### src/rtl/fetch_aligner.sv
// Word-fetch to instruction aligner: buffers IMEM words as halfwords and presents one
// RVC or 32-bit instruction per handshake. `FETCH_ALIGNER_ILLEGAL_EN adds inst_illegal.
module fetch_aligner #(
    parameter logic [31:0] RESET_PC = 32'h0000_0000
) (
    input  logic        clk,
    input  logic        rst_n,
    output logic        imem_req,
    output logic [31:0] imem_addr,
    input  logic        imem_rvalid,
    input  logic [31:0] imem_rdata,
    input  logic        flush,
    input  logic [31:0] flush_pc,
    output logic [31:0] inst_o,
    output logic [31:0] inst_pc,
    output logic        inst_valid,
    input  logic        inst_ready,
    output logic        is_compressed
`ifdef FETCH_ALIGNER_ILLEGAL_EN
    ,
    output logic        inst_illegal
`endif
);

    // F_IDLE: may issue a fetch | F_WAIT: fetch outstanding | F_DISCARD: stale fetch outstanding
    typedef enum logic [1:0] {
        F_IDLE    = 2'd0,
        F_WAIT    = 2'd1,
        F_DISCARD = 2'd2
    } state_e;

    state_e      state_q, state_d;
    logic [47:0] queue_q, queue_d;
    logic [1:0]  count_q, count_d;
    logic [31:0] head_pc_q, head_pc_d;
    logic [31:0] fetch_addr_q, fetch_addr_d;
    logic        drop_low_q, drop_low_d;
    logic        req_q, req_d;
    logic [31:0] addr_q, addr_d;

    logic [15:0] head_hw;
    logic        head_is_c;
    logic [1:0]  pop_n;
    logic [1:0]  push_n;
    logic [1:0]  cnt_after;
    logic [47:0] push_bits;
    logic [47:0] q_shift;

    assign head_hw   = queue_q[15:0];
    assign head_is_c = (head_hw[1:0] != 2'b11);

    // Slots at or above count are kept zero, so an empty queue presents all-zero outputs.
    assign inst_valid    = ((count_q != 2'd0) && head_is_c) || ((count_q >= 2'd2) && !head_is_c);
    assign is_compressed = (count_q != 2'd0) && head_is_c;
    assign inst_o        = head_is_c ? {16'h0000, head_hw} : queue_q[31:0];
    assign inst_pc       = head_pc_q;
    assign imem_req      = req_q;
    assign imem_addr     = addr_q;

`ifdef FETCH_ALIGNER_ILLEGAL_EN
    assign inst_illegal = inst_valid & is_compressed & (head_hw == 16'h0000);
`endif

    always_comb begin
        state_d      = state_q;
        fetch_addr_d = fetch_addr_q;
        drop_low_d   = drop_low_q;
        req_d        = 1'b0;
        addr_d       = addr_q;
        pop_n        = 2'd0;
        push_n       = 2'd0;
        push_bits    = 48'h0;

        if (inst_valid && inst_ready) begin
            pop_n = head_is_c ? 2'd1 : 2'd2;
        end

        case (state_q)
            F_IDLE: begin
                if (count_q <= 2'd1) begin
                    req_d   = 1'b1;
                    addr_d  = fetch_addr_q;
                    state_d = F_WAIT;
                end
            end
            F_WAIT: begin
                if (imem_rvalid) begin
                    fetch_addr_d = fetch_addr_q + 32'd4;
                    state_d      = F_IDLE;
                    if (drop_low_q) begin
                        push_bits  = {32'h0, imem_rdata[31:16]};
                        push_n     = 2'd1;
                        drop_low_d = 1'b0;
                    end else begin
                        push_bits = {16'h0, imem_rdata};
                        push_n    = 2'd2;
                    end
                end
            end
            F_DISCARD: begin
                if (imem_rvalid) begin
                    state_d = F_IDLE;
                end
            end
            default: state_d = F_IDLE;
        endcase

        q_shift   = queue_q >> {pop_n, 4'b0000};
        cnt_after = count_q - pop_n;
        queue_d   = q_shift | (push_bits << {cnt_after, 4'b0000});
        count_d   = cnt_after + push_n;
        head_pc_d = head_pc_q + {29'h0, pop_n, 1'b0};

        // Redirect overrides everything, including a same-cycle handshake or response.
        if (flush) begin
            queue_d      = 48'h0;
            count_d      = 2'd0;
            head_pc_d    = flush_pc;
            fetch_addr_d = {flush_pc[31:2], 2'b00};
            drop_low_d   = flush_pc[1];
            req_d        = 1'b0;
            addr_d       = addr_q;
            if (((state_q == F_WAIT) || (state_q == F_DISCARD)) && !imem_rvalid) begin
                state_d = F_DISCARD;
            end else begin
                state_d = F_IDLE;
            end
        end
    end

    always_ff @(posedge clk or negedge rst_n) begin
        if (!rst_n) begin
            state_q      <= F_IDLE;
            queue_q      <= 48'h0;
            count_q      <= 2'd0;
            head_pc_q    <= RESET_PC;
            fetch_addr_q <= {RESET_PC[31:2], 2'b00};
            drop_low_q   <= RESET_PC[1];
            req_q        <= 1'b0;
            addr_q       <= 32'h0;
        end else begin
            state_q      <= state_d;
            queue_q      <= queue_d;
            count_q      <= count_d;
            head_pc_q    <= head_pc_d;
            fetch_addr_q <= fetch_addr_d;
            drop_low_q   <= drop_low_d;
            req_q        <= req_d;
            addr_q       <= addr_d;
        end
    end

endmodule

### config.mk
export PLATFORM = ihp-sg13g2
export DESIGN_NAME = fetch_aligner
export DESIGN_NICKNAME = d
export VERILOG_FILES = /design/src/rtl/fetch_aligner.sv
export SDC_FILE = /design/constraint.sdc
export NUM_CORES = 1
export LEC_CHECK = 0
export ABC_AREA = 1
export BUFFER_PORTS_ARGS = -buffer_cell sg13g2_buf_2
export CAP_MARGIN = 25
export CORE_MARGIN = 17
export CORE_UTILIZATION = 56
export DETAILED_ROUTE_END_ITERATION = 12
export GPL_TIMING_DRIVEN = 1
export PLACE_DENSITY = 0.88
export SYNTH_ARGS = -nofsm -noshare
export SYNTH_HDL_FRONTEND = slang
export SYNTH_SLANG_ARGS = --single-unit
### constraint.sdc
create_clock -name clk -period 2.5 [get_ports clk]
set_input_delay 0.375 -clock clk [delete_from_list [all_inputs] [get_ports clk]]
set_output_delay 0.375 -clock clk [all_outputs]
set_load 0.02 [all_outputs]
# == Word-level counts from Yosys, hierarchy flattened ==
# Cells that the tools add are included.
# totals
output_inout_bits,99
word_cells,65
inputBits,69
register_bits,150
# op_classes
n_shift,2
bitwise_logic,2
eq_ne,5
reduce_logical,16
magnitude_cmp,2
add_sub_neg,4
muxes,26
# op_table
op,n
$mux W32,8
$mux W48,1
$or A48 B48 Y48,1
$shl A48 B6 Y48,1
$shr A48 B6 Y48,1
$add A32 B3 Y32,1
$add A32 B3 Y32 const B,1
$mux W2,10
$mux W1,6
$reduce_bool A2 Y1,3
$logic_and A1 B1 Y1,4
$pmux W2 S2,1
$reduce_and A2 Y1,2
$ne A3 B1 Y1 const B,1
$ne A3 B3 Y1 const B,1
$reduce_and A3 Y1,1
$add A2 B2 Y2,1
$eq A2 B1 Y1 const B,1
$eq A2 B2 Y1 const B,1
$ge A2 B2 Y1 const B,1
$le A2 B1 Y1 const B,1
$logic_not A1 Y1,2
$logic_not A2 Y1,1
$logic_or A1 B1 Y1,2
4 further kinds,4

# == Logic depth before layout (Yosys ltp) ==
# Gate-level depths: netlist of the first run.
# logic_depth
depth_word,10
mapped_depth,23
ltp_nobuf,21

# == Worst setup path before layout of the first run ==
# Ideal clock, no wire load.
# synth_path
kind,reg2reg
from,register queue_q[0]
to,"register head_pc_q[22], in the netlist inst_pc[22]"
required_time_ns,2.374
slack_ns,0.199
setup_time_ns,0.126
path_stages_with_launch,24
n_path_buf,2
period_less_slack_ns,2.301
arrival_ns,2.175
cell_sequence,dfrbpq_1 -> nand2_2 -> buf_8 -> inv_2 -> a21oi_2 -> nand2_1 -> buf_4 -> nor2b_2 -> a21oi_2 -> nor3_2 -> nand4_1 -> nor2_2 -> nand2_2 -> nor2_2 -> nand3_1 -> nor2_2 -> nand3_1 -> nor2_2 -> nand2_2 -> nor2_2 -> nand3_1 -> nand2b_1 -> nand3_1 -> o21ai_1
# synth_between
word_cells_on_any_way,10
cone_classes,1 x add/sub; 1 x eq/ne; 3 x mux; 5 x reduce/logical
# synth_lines
element,line,text
"start, declared",33,"logic [47:0] queue_q, queue_d;"
"start signal, assigned",143,queue_q <= queue_d;
$ne A2 B2 Y1,50,assign head_is_c = (head_hw[1:0] != 2'b11);
$logic_and A1 B1 Y1,n/a,
named net is_compressed,18,output logic is_compressed
$logic_or A1 B1 Y1,53,assign inst_valid = ((count_q != 2'd0) && head_is_c) || ((count_q >= 2'd2) && !head_is_c);
$logic_and A1 B1 Y1,74,if (inst_valid && inst_ready) begin
$mux W2,74,
$add A32 B3 Y32,112,"head_pc_d = head_pc_q + {29'h0, pop_n, 1'b0};"
$mux W32,115,if (flush) begin
named net head_pc_d[22],35,"logic [31:0] head_pc_q, head_pc_d;"
"end signal, assigned",145,head_pc_q <= head_pc_d;
"end, declared",35,
# The timed path passes the listed nets, and every way through them passes these cells.
# A chain may end at the register's enable or synchronous reset.

# == Worst setup path after layout of the first run ==
# layout_path
from,register fetch_addr_q[2]
to,register fetch_addr_q[30]
# layout_between
elab_chain_cells,4
# layout_rtl
element,line,text
"start, declared",36,"logic [31:0] fetch_addr_q, fetch_addr_d;"
"start signal, assigned",137,"fetch_addr_q <= {RESET_PC[31:2], 2'b00};"
"start signal, assigned",146,fetch_addr_q <= fetch_addr_d;
$add A32 B3 Y32,88,fetch_addr_d = fetch_addr_q + 32'd4;
$mux W32,87,if (imem_rvalid) begin
$mux W32,78,case (state_q)
$mux W32,115,
# No other way between the ends. The select of a mux whose other input is x is not followed.

==> results of run 1 <==
==> where the power goes <==
part | internal [µW] | switching, µW
Sequential | 3680 | 164
Combinational | 451 | 801
Clock | 1910 | 860
Total | 6040 | 1820
==> how the worst max path moves through the flow <==
| stage | endpoint | slack [ns] | cells past startpoint |
|---|---|---|---|
| finish | fetch_addr_q[30]$_DFFE_PN0P_ | -0.12 | 19 |
| global route | fetch_addr_q[30]$_DFFE_PN0P_ | -0.27 | 19 |
| CTS | inst_pc[22]$_DFF_PN0_ | -0.004 | 22 |
| detailed placement | inst_pc[22]$_DFF_PN0_ | -0.1 | 20 |
| global placement | inst_pc[22]$_DFF_PN0_ | 0.1 | 20 |
| floorplan | inst_pc[22]$_DFF_PN0_ | 0.20 | 23 |
==> layout make-up <==
| type | instances | share of cell area (%) |
|---|---|---|
| inverters | 118 | 3.57 |
| clock buffers | 49 | 8.30 |
| repair buffers | 331 | 15.0 |
| flip-flops and latches | 146 | 39.5 |
| multi-input cells | 654 | 33.1 |
| tie cells | 2 | 0.0801 |
| clock inverters | 14 | 0.421 |
==> metal layers <==
metal | GRT usage, % | share of wire (%) | vias up
Metal5 | 0 | 0.12 | -
Metal4 | 0.366 | 5.3 | 6
Metal3 | 19.0 | 43 | 347
Metal2 | 29.4 | 51 | 3840
Metal1 | - | - | 4078
==> logic make-up (layout without fill, tap and decap cells) <==
family	Yosys count	in the layout	synth area share, %
AO/OA/AOI/OAI	257	257	17.8
XOR/XNOR	12	12	1.21
buffers and inverters	199	512	8.85
flip-flops	146	146	49.8
multiplexers	3	3	0.379
other	1	2	0.0506
AND/OR/NAND/NOR	382	382	21.9
==> worst register-to-register path: stages (launching register included) <==
cell	delay, ns
dfrbpq_2	0.19
nand2_2	0.08
nor3_2	0.14
nand2_2	0.10
nor2_2	0.10
nand2_2	0.09
nor3_2	0.14
nand4_1	0.18
nor3_2	0.14
nand4_1	0.15
buf_2	0.13
nor3_2	0.14
nand4_1	0.19
nor3_2	0.16
nand4_1	0.20
nor2_2	0.12
nand2_2	0.07
buf_1	0.08
nand3_1	0.04
nand3_1	0.07
==> stage by stage <==
| stage | utilization [%] | hold slack, ns | cell area, µm² | instances |
|---|---|---|---|---|
| 2_1_floorplan | - | 0.291 | 14400 | 1001 |
| 3_3_place_gp | 65.1 | 0.292 | 16100 | 1207 |
| 3_5_place_dp | 65.1 | 0.293 | 16100 | 1207 |
| 4_1_cts | 71.6 | 0.157 | 17700 | 1276 |
| 5_1_grt | 73.1 | 0.136 | 18100 | 1314 |
| 6_report | 73.1 | 0.185 | 18100 | 1314 |
==> cell usage in the layout (no fill, tap or decap) <==
cell type,instances
inv_1,130
nor3_2,10
inv_2,2
dfrbpq_2,3
a221oi_1,16
a22oi_1,74
buf_16,16
o21ai_1,60
nor2b_1,27
a21oi_1,105
nand4_1,11
mux2_1,3
nand2_1,137
nand2b_1,6
xnor2_1,10
buf_8,34
a21oi_2,2
nand3b_1,2
nor2_1,94
xor2_1,2
nor3_1,18
dfrbpq_1,143
nor2b_2,1
tielo,2
nand2_2,16
nand3_1,51
nor2_2,9
buf_1,161
buf_2,169
==> sequential cells by signal, indices dropped and copies added (netlist names) <==
name,count
imem_req,1
imem_addr,30
drop_low_q,1
inst_pc,32
fetch_addr_q,30
count_q,2
queue_q,48
state_q,2
==> repair_timing <==
item	CTS	global route
setup buffers	6	38
hold buffers	0	0
gates resized for setup	0	19
pin swaps	3	31
endpoints found under the setup margin	6	18
gates cloned	0	0
==> summary.txt, run 1 <==
Status = complete, but fails checks
Failing checks = max-fanout violations, negative setup slack
First-pass GRT wire length = 52200 µm
Hold Crit Class = input port to flip-flop
Initial Utilization = 58.0%
Drt drc = 0
Top-Level Pins = 168
Clock Path Buffers = 3
Total CTS buffers = 49
Die ar. = 0.0377 mm²
CP cell instances = nand2_2 > nor3_2 > nand2_2 > nor2_2 > nand2_2 > nor3_2 > nand4_1 > nor3_2 > nand4_1 > buf_2 > nor3_2 > nand4_1 > nor3_2 > nand4_1 > nor2_2 > nand2_2 > buf_1 > nand3_1 > nand3_1
Pwr Total = 7870 µW
CP max FO = 4
Final TNS setup = -0.468 ns
Largest net degree at the start of global routing = 17
Min Tclk post-route = 2.62 ns
Initial DRC Count = 547
Post-DP HPWL = 25600 µm
Fin crit share = 105%
Clk sinks = 146
Detail Route Metal4 WL = 1870 µm
Yosys top cell area share = 49.8%
Worst EP required = 2.75 ns
Worst R2R Setup Slack = -0.12 ns
Tap cells = 0
Pleak = 0.553 µW
FF/Latch Area = 0.00716 mm²
Pins over their fanout limit = 1
FMAX = 0.381 GHz
Startpoint Class = flip-flop
Delay-heaviest family, CP = simple AND/OR/NAND/NOR gates
DRT Wirelength = 35100 µm
Initial antenna violation count = 0
Commonest cells in the netlist = dfrbpq_1 (146), nand2_1 (144), inv_1 (117)
Core area = 0.0248 mm²
GR Overflow Total = 0
Most common cell in the netlist = dfrbpq_1
Worst reg2reg path depth = 19
Via count = 8271
Filler cells = 1071
Worst Hold Depth = 3
Htree depth = 5
Register area share after synthesis = 49.8%
Critical Path Max Stage Delay = 0.20 ns
Power Density = 434 mW/mm²
Synth top area cells = dfrbpq_1 (50%), nand2_1 (7.3%), a21oi_1 (6.6%)
Worst hold start = flush_pc[11]
Max-Cap Viols = 0
Endpoint, Worst Hold = inst_pc[11]$_DFF_PN0_
Final setup viols = 7
WP buf/inv = 2
Yosys warnings = 1
Number of synthesized register bits = 146
Post-Syn Area = 0.0144 mm²
RSZ-0062 raised after global routing = true
Clock root cell = buf_8
Setup ws final = -0.122 ns
Critical path class = flip-flop to flip-flop
Slew @ Worst Pin = 0.547 ns
Most used cell, CP = nor3_2
Slew Viols, Final = 0
Layout cell share with drive strength beyond 1 = 19.9%
Synth-to-layout area growth = 26.1%
Multi-input logic area = 0.00599 mm²
WL/cell = 26.7 µm
Vias per cell = 6.29
GRT Util Overall = 11.9%
Distinct cells, synth = 27
CTS tree = done
Final Hold Viols = 0
Ant diodes = 0
Final ANT Viol Nets = 0
Metal3 WL post-DR = 15200 µm
RR Endpoint = fetch_addr_q[30]$_DFFE_PN0P_
Top FF cell, synth = dfrbpq_1
Setup Slack @ Placement = -0.0969 ns
Clock latency on the worst-skew pair = 0.37 ns
Skew final = 0.00994 ns
Critical-path cell with the highest stage delay = nand4_1
Number of global-route vias before repair = 8003
Number of cells produced by synthesis = 1000
Worst EP arrival = 2.87 ns
Final Wtd Congestion = 0.559
Die Ht = 194 µm
Peak supply drop = 4.46 mV
Slew margin rel. = 78.2%
Reg2Reg Launch Point = fetch_addr_q[2]$_DFFE_PN0P_
Die span in x = 194 µm
Reg clk slew, reported paths = 0.03 ns
Area leader, netlist = dfrbpq_1
DRT Pass-1 Iters = 4
Crit end category = flip-flop
Port Buffer Count = 165
Synthesized area per cell = 14.4 µm²
Critical Path Start = fetch_addr_q[2]$_DFFE_PN0P_
Metal2 WL = 18000 µm
Row count = 41
Fin nets = 1371
Power figures use the tool's default switching activity.
==> run 2, diff against run 1 <==
RECOVER_POWER = 25   (was default)
==> summary.txt, run 2 (same netlist as run 1, synthesis figures left out) <==
Die ar. = 0.0377 mm² (unchanged)
Final Hold Viols = 0 (unchanged)
Slew @ Worst Pin = 0.547 ns (unchanged)
Row count = 41 (unchanged)
Number of global-route vias before repair = 8003 (unchanged)
RR Endpoint = fetch_addr_q[30]$_DFFE_PN0P_
Skew final = 0.00993 ns (-0.00000289 ns)
Hold Crit Class = input port to flip-flop
Port Buffer Count = 165 (unchanged)
Metal2 WL = 18000 µm (about the same)
Top-Level Pins = 168 (unchanged)
Drt drc = 0 (unchanged)
Worst reg2reg path depth = 19 (unchanged)
Synth-to-layout area growth = 26.1% (about the same)
Filler cells = 1070 (-0.093%)
Max reg flops = 48 (unchanged)
Ant diodes = 0 (unchanged)
Fin crit share = 105% (about the same)
Critical Path Start = fetch_addr_q[2]$_DFFE_PN0P_
Commonest non-fill, non-tap cells in the layout = buf_2 (168), buf_1 (162), dfrbpq_1 (143), nand2_1 (137), inv_1 (130)
GR Overflow Total = 0 (unchanged)
Layout cell share with drive strength beyond 1 = 19.9% (-0.076 points)
RSZ-0062 raised after global routing = true
Failing checks = max-fanout violations, negative setup slack
Largest reg by FF count = queue_q
Initial Utilization = 58.0% (unchanged)
Metal3 WL post-DR = 15200 µm (about the same)
Min Tclk post-route = 2.62 ns (-0.0000300 ns)
WL/cell = 26.7 µm (about the same)
Fin nets = 1371 (unchanged)
Hold_ws = 0.185 ns (+0.0000130 ns)
CP max FO = 4 (unchanged)
Vias per cell = 6.29 (about the same)
Setup Slack @ Placement = -0.0969 ns (unchanged)
Pleak = 0.554 µW (about the same)
Worst R2R Setup Slack = -0.12 ns (about the same)
Htree depth = 5 (unchanged)
Final TNS setup = -0.463 ns (+0.00500 ns)
Final ANT Viol Nets = 0 (unchanged)
GRT Util Overall = 11.9% (unchanged)
Post-DP HPWL = 25600 µm (unchanged)
Clk sinks = 146 (unchanged)
Crit end category = flip-flop
Status = complete, but fails checks
Slew margin rel. = 78.2% (unchanged)
Die Ht = 194 µm (unchanged)
Hold buffers post-CTS = 0 (unchanged)
Initial antenna violation count = 0 (unchanged)
Die span in x = 194 µm (unchanged)
Critical path endpoint = fetch_addr_q[30]$_DFFE_PN0P_
Worst EP arrival = 2.87 ns (about the same)
Max-Cap Viols = 0 (unchanged)
Clock latency on the worst-skew pair = 0.37 ns (about the same)
Slew Viols, Final = 0 (unchanged)
Detail Route Metal4 WL = 1860 µm (-0.75%)
Critical path class = flip-flop to flip-flop
Total CTS buffers = 49 (unchanged)
Core area = 0.0248 mm² (unchanged)
FMAX = 0.381 GHz (about the same)
DRT Pass-1 Iters = 4 (unchanged)
Startpoint Class = flip-flop
Leading cell type in the layout, fill and taps excluded = buf_2
First-pass GRT wire length = 52200 µm (unchanged)
Final setup viols = 7 (unchanged)
Clock root cell = buf_8
Via count = 8270 (-0.012%)
Reg clk slew, reported paths = 0.03 ns (about the same)
Setup ws final = -0.122 ns (+0.0000300 ns)
Worst EP required = 2.75 ns (about the same)
CTS tree = done
Power Density = 434 mW/mm² (about the same)
Reg2Reg Launch Point = fetch_addr_q[2]$_DFFE_PN0P_
Largest net degree at the start of global routing = 17 (unchanged)
Final Wtd Congestion = 0.559 (unchanged)
Tap cells = 0 (unchanged)
Peak supply drop = 4.46 mV (about the same)
Pins over their fanout limit = 1 (unchanged)
Clock Path Buffers = 3 (unchanged)
Initial DRC Count = 552 (+0.91%)
DRT Wirelength = 35100 µm (about the same)
run 2: report_power, final:
part / internal, µW / total, µW / switching, µW
combinational: 450 / 1250 / 801
clock: 1910 / 2770 / 860
sequential: 3680 / 3840 / 164
total: 6040 / 7870 / 1830
run 2: per-stage QoR:
| step | util, % | power [µW] | cell area [µm²] | instances |
|---|---|---|---|---|
| after global routing | 73.1 | 8140 | 18100 | 1314 |
| final | 73.1 | 7870 | 18100 | 1314 |
| after CTS | 71.6 | 7850 | 17700 | 1276 |
| after floorplan | - | 4550 | 14400 | 1001 |
| after detailed placement | 65.1 | 5070 | 16100 | 1207 |
| after global placement | 65.1 | 5030 | 16100 | 1207 |
run 2: what timing repair did:
action                                  in CTS  in global routing
setup buffers                                6                 38
endpoints found under the setup margin       6                 18
gates resized for setup                      0                 19
pin swaps                                    3                 31
run 2: critical path, stage by stage (launching register included):
cell	delay [ns]
dfrbpq_2	0.19
nand2_2	0.08
nor3_2	0.14
nand2_2	0.10
nor2_2	0.10
nand2_2	0.09
nor3_2	0.14
nand4_1	0.18
nor3_2	0.14
nand4_1	0.15
buf_2	0.13
nor3_2	0.14
nand4_1	0.19
nor3_2	0.16
nand4_1	0.20
nor2_2	0.12
nand2_2	0.07
buf_1	0.08
nand3_1	0.04
nand3_1	0.07
run 2: layer usage:
layer,vias up,track usage (%),share of wire [%]
Metal1,4079,-,-
Metal2,3841,29.4,51
Metal5,-,0,0.12
Metal4,6,0.366,5.3
Metal3,344,19.0,43
run 2: area by class of cell:
| cell class | count | area [µm²] | area share [%] |
|---|---|---|---|
| clock inverter | 14 | 76.2 | 0.421 |
| inverter | 118 | 646 | 3.57 |
| multi-input combinational | 654 | 5990 | 33.1 |
| sequential | 146 | 7160 | 39.5 |
| tie | 2 | 14.5 | 0.0802 |
| timing repair buffer | 331 | 2720 | 15.0 |
| clock buffer | 49 | 1500 | 8.31 |
run 2: worst min path at each step:
stage	slack, ns	cells past startpoint	endpoint	from
CTS	0.16	3	inst_pc[20]$_DFF_PN0_	flush_pc[20]
finish	0.18	3	inst_pc[11]$_DFF_PN0_	flush_pc[11]
global placement	0.29	2	imem_addr[21]$_DFFE_PN0P_	imem_addr[21]$_DFFE_PN0P_
detailed placement	0.29	2	imem_addr[6]$_DFFE_PN0P_	imem_addr[6]$_DFFE_PN0P_
global route	0.14	3	inst_pc[22]$_DFF_PN0_	flush_pc[22]
floorplan	0.29	2	imem_addr[13]$_DFFE_PN0P_	fetch_addr_q[13]$_DFFE_PN0P_
==> run 3, diff against run 2 <==
--- a/config.mk
+++ b/config.mk
@@ -11,6 +11,6 @@
 export CORE_MARGIN = 17
-export CORE_UTILIZATION = 56
+export CORE_UTILIZATION = 55
 export DETAILED_ROUTE_END_ITERATION = 12
 export GPL_TIMING_DRIVEN = 1
-export PLACE_DENSITY = 0.88
+export PLACE_DENSITY = 0.87
 export RECOVER_POWER = 25
--- a/constraint.sdc
+++ b/constraint.sdc
@@ -3,2 +3,2 @@
 set_output_delay 0.375 -clock clk [all_outputs]
-set_load 0.02 [all_outputs]
+set_load 0.1 [all_outputs]
==> summary.txt, run 3 (same netlist as run 1, synthesis figures left out) <==
Status = complete, but fails checks
Failing checks = max-fanout violations, negative setup slack
WL/cell = 26.9 µm (+0.73%)
Drt drc = 0 (unchanged)
Worst EP required = 2.75 ns (about the same)
Startpoint Class = flip-flop
Die span in x = 196 µm (+0.75%)
Vias per cell = 6.33 (+0.54%)
Clock Path Buffers = 3 (unchanged)
Hold buffers post-CTS = 0 (unchanged)
Setup ws final = -0.0735 ns (+0.0487 ns)
Largest net degree at the start of global routing = 17 (unchanged)
Tap cells = 0 (unchanged)
Synth-to-layout area growth = 25.4%
Placed cell areas = 0.0161 mm² (-0.12%)
Slew margin rel. = 80.1% (+1.9 points)
Total CTS buffers = 49 (unchanged)
Fin crit share = 103% (-1.9 points)
Fin nets = 1357 (-1.0%)
Initial antenna violation count = 0 (unchanged)
Leading cell type in the layout, fill and taps excluded = buf_2
Slew @ Worst Pin = 0.500 ns (-0.0470 ns)
GRT Util Overall = 11.6% (-0.29 points)
Max-Cap Viols = 0 (unchanged)
DRT Wirelength = 35000 µm (-0.34%)
Placed Cells incl. Taps = 1201 (-0.50%)
Crit end category = flip-flop
Core area = 0.0256 mm² (+3.4%)
Top-Level Pins = 168 (unchanged)
Skew final = 0.00516 ns (-0.00477 ns)
Clock root cell = buf_8
Cell Count, Final, Fillers Out = 1300 (-1.1%)
Clk sinks = 146 (unchanged)
Die Ht = 196 µm (+0.75%)
FMAX = 0.389 GHz (+1.9%)
Post-DP HPWL = 25800 µm (+0.74%)
GR Overflow Total = 0 (unchanged)
Final ANT Viol Nets = 0 (unchanged)
Layout cell share with drive strength beyond 1 = 20.0% (+0.14 points)
First-pass GRT wire length = 52600 µm (+0.76%)
Worst EP arrival = 2.82 ns (-0.05 ns)
CTS tree = done
Peak supply drop = 5.35 mV (+20%)
Power Density = 480 mW/mm² (+11%)
Initial Utilization = 56.1% (-1.9 points)
Pins over their fanout limit = 1 (unchanged)
Hold Crit Class = input port to flip-flop
Worst R2R Setup Slack = -0.07 ns (+0.05 ns)
Max reg flops = 48 (unchanged)
Number of global-route vias before repair = 7775 (-2.8%)
Min Tclk post-route = 2.57 ns (-0.0487 ns)
Initial DRC Count = 582 (+5.4%)
DRT Pass-1 Iters = 5 (+1)
Port Buffer Count = 165 (unchanged)
Final setup viols = 3 (-4)
Slew Viols, Final = 0 (unchanged)
Pleak = 0.601 µW (+8.6%)
Clock latency on the worst-skew pair = 0.37 ns (about the same)
Via count = 8226 (-0.53%)
Die ar. = 0.0383 mm² (+1.5%)
Design Area, Final = 0.0180 mm² (-0.59%)
Commonest non-fill, non-tap cells in the layout = buf_2 (170), buf_1 (146), dfrbpq_1 (145), nand2_1 (137), inv_1 (131)
Final Wtd Congestion = 0.546 (-2.3%)
Row count = 42 (+2.4%)
Reg clk slew, reported paths = 0.03 ns (about the same)
Critical path class = flip-flop to flip-flop
Final TNS setup = -0.148 ns (+0.315 ns)
Htree depth = 5 (unchanged)
Final Hold Viols = 0 (unchanged)
Largest reg by FF count = queue_q
CP max FO = 4 (unchanged)
RSZ-0062 raised after global routing = true
Ant diodes = 0 (unchanged)
==> run 3: cell types whose count changed in the layout (fill, tap and decap cells not counted) <==
cell      change
dfrbpq_2      -2
buf_2         +2
nor2_2        +1
nor3_1        +1
inv_1         +1
nor3_2        -1
buf_1        -16
dfrbpq_1      +2
inv_2         -1
nor2_1        -1
==> run 3: final timing paths <==
check	depth (start not counted)	to	start
min	3	inst_pc[9]$_DFF_PN0_	flush_pc[9]
max	20	fetch_addr_q[31]$_DFFE_PN0P_	fetch_addr_q[2]$_DFFE_PN0P_
min in group asynchronous	1	fetch_addr_q[8]$_DFFE_PN0P_	rst_n
min reg2reg	2	imem_addr[25]$_DFFE_PN0P_	imem_addr[25]$_DFFE_PN0P_
max in group asynchronous	4	fetch_addr_q[29]$_DFFE_PN0P_	rst_n
max reg2reg	20	fetch_addr_q[31]$_DFFE_PN0P_	fetch_addr_q[2]$_DFFE_PN0P_
==> run 3: layout make-up <==
| cell class | instances | area, µm² |
|---|---|---|
| clock buffers | 49 | 1500 |
| clock inverters | 14 | 76.2 |
| fillers | 1195 | 7600 |
| inverters | 118 | 644 |
| multi-input cells | 654 | 5980 |
| flip-flops and latches | 146 | 7150 |
| tie cells | 2 | 14.5 |
| repair buffers | 317 | 2630 |
==> run 3: critical path, cell delays in order, from the launching register on <==
cell and delay [ns]:
dfrbpq_2 0.19, nand2_2 0.08, nor3_2 0.13, nand2_2 0.09, nor2_2 0.10, nand2_2 0.08
nor3_2 0.16, nand4_1 0.16, buf_2 0.13, nor3_2 0.11, nand4_1 0.17, nor3_2 0.14
nand4_1 0.11, buf_2 0.12, nor3_2 0.12, nand4_1 0.22, nor2_2 0.11, nand2_2 0.07
nand2_2 0.03, nand3_1 0.07, nand2_1 0.05
==> run 3: through the flow <==
| stage | utilization (%) | worst slack [ns] | power (µW) | hold slack, ns |
|---|---|---|---|---|
| after floorplan | - | -0.193 | 5350 | 0.291 |
| after global placement | 62.9 | 0.0789 | 5830 | 0.293 |
| after detailed placement | 62.9 | -0.0686 | 5870 | 0.296 |
| after CTS | 69.2 | 0.0286 | 8640 | 0.161 |
| after global routing | 70.3 | -0.234 | 8900 | 0.166 |
| final | 70.3 | -0.0735 | 8650 | 0.189 |
==> run 3: metal layers <==
layer   routed length [µm]  vias up  share of wire [%]  GRT usage, %
Metal1                   -     4048                  -             -
Metal2               18200     3830                 52          30.2
Metal3               14900      344                 43          17.6
Metal4                1810        4                5.2         0.116
Metal5                  25        -              0.072             0
==> run 3: timing repair <==
item | CTS | global route
hold endpoints to repair | 0 | 0
pin swaps | 3 | 30
setup endpoints to repair | 3 | 18
gates resized for setup | 0 | 11
setup buffers | 4 | 32
==> run 3: report_power, final <==
group          switching (µW)  internal, µW  total [µW]
clock                     857          1910        2770
combinational            1580           451        2030
sequential                167          3680        3850
total                    2610          6040        8650
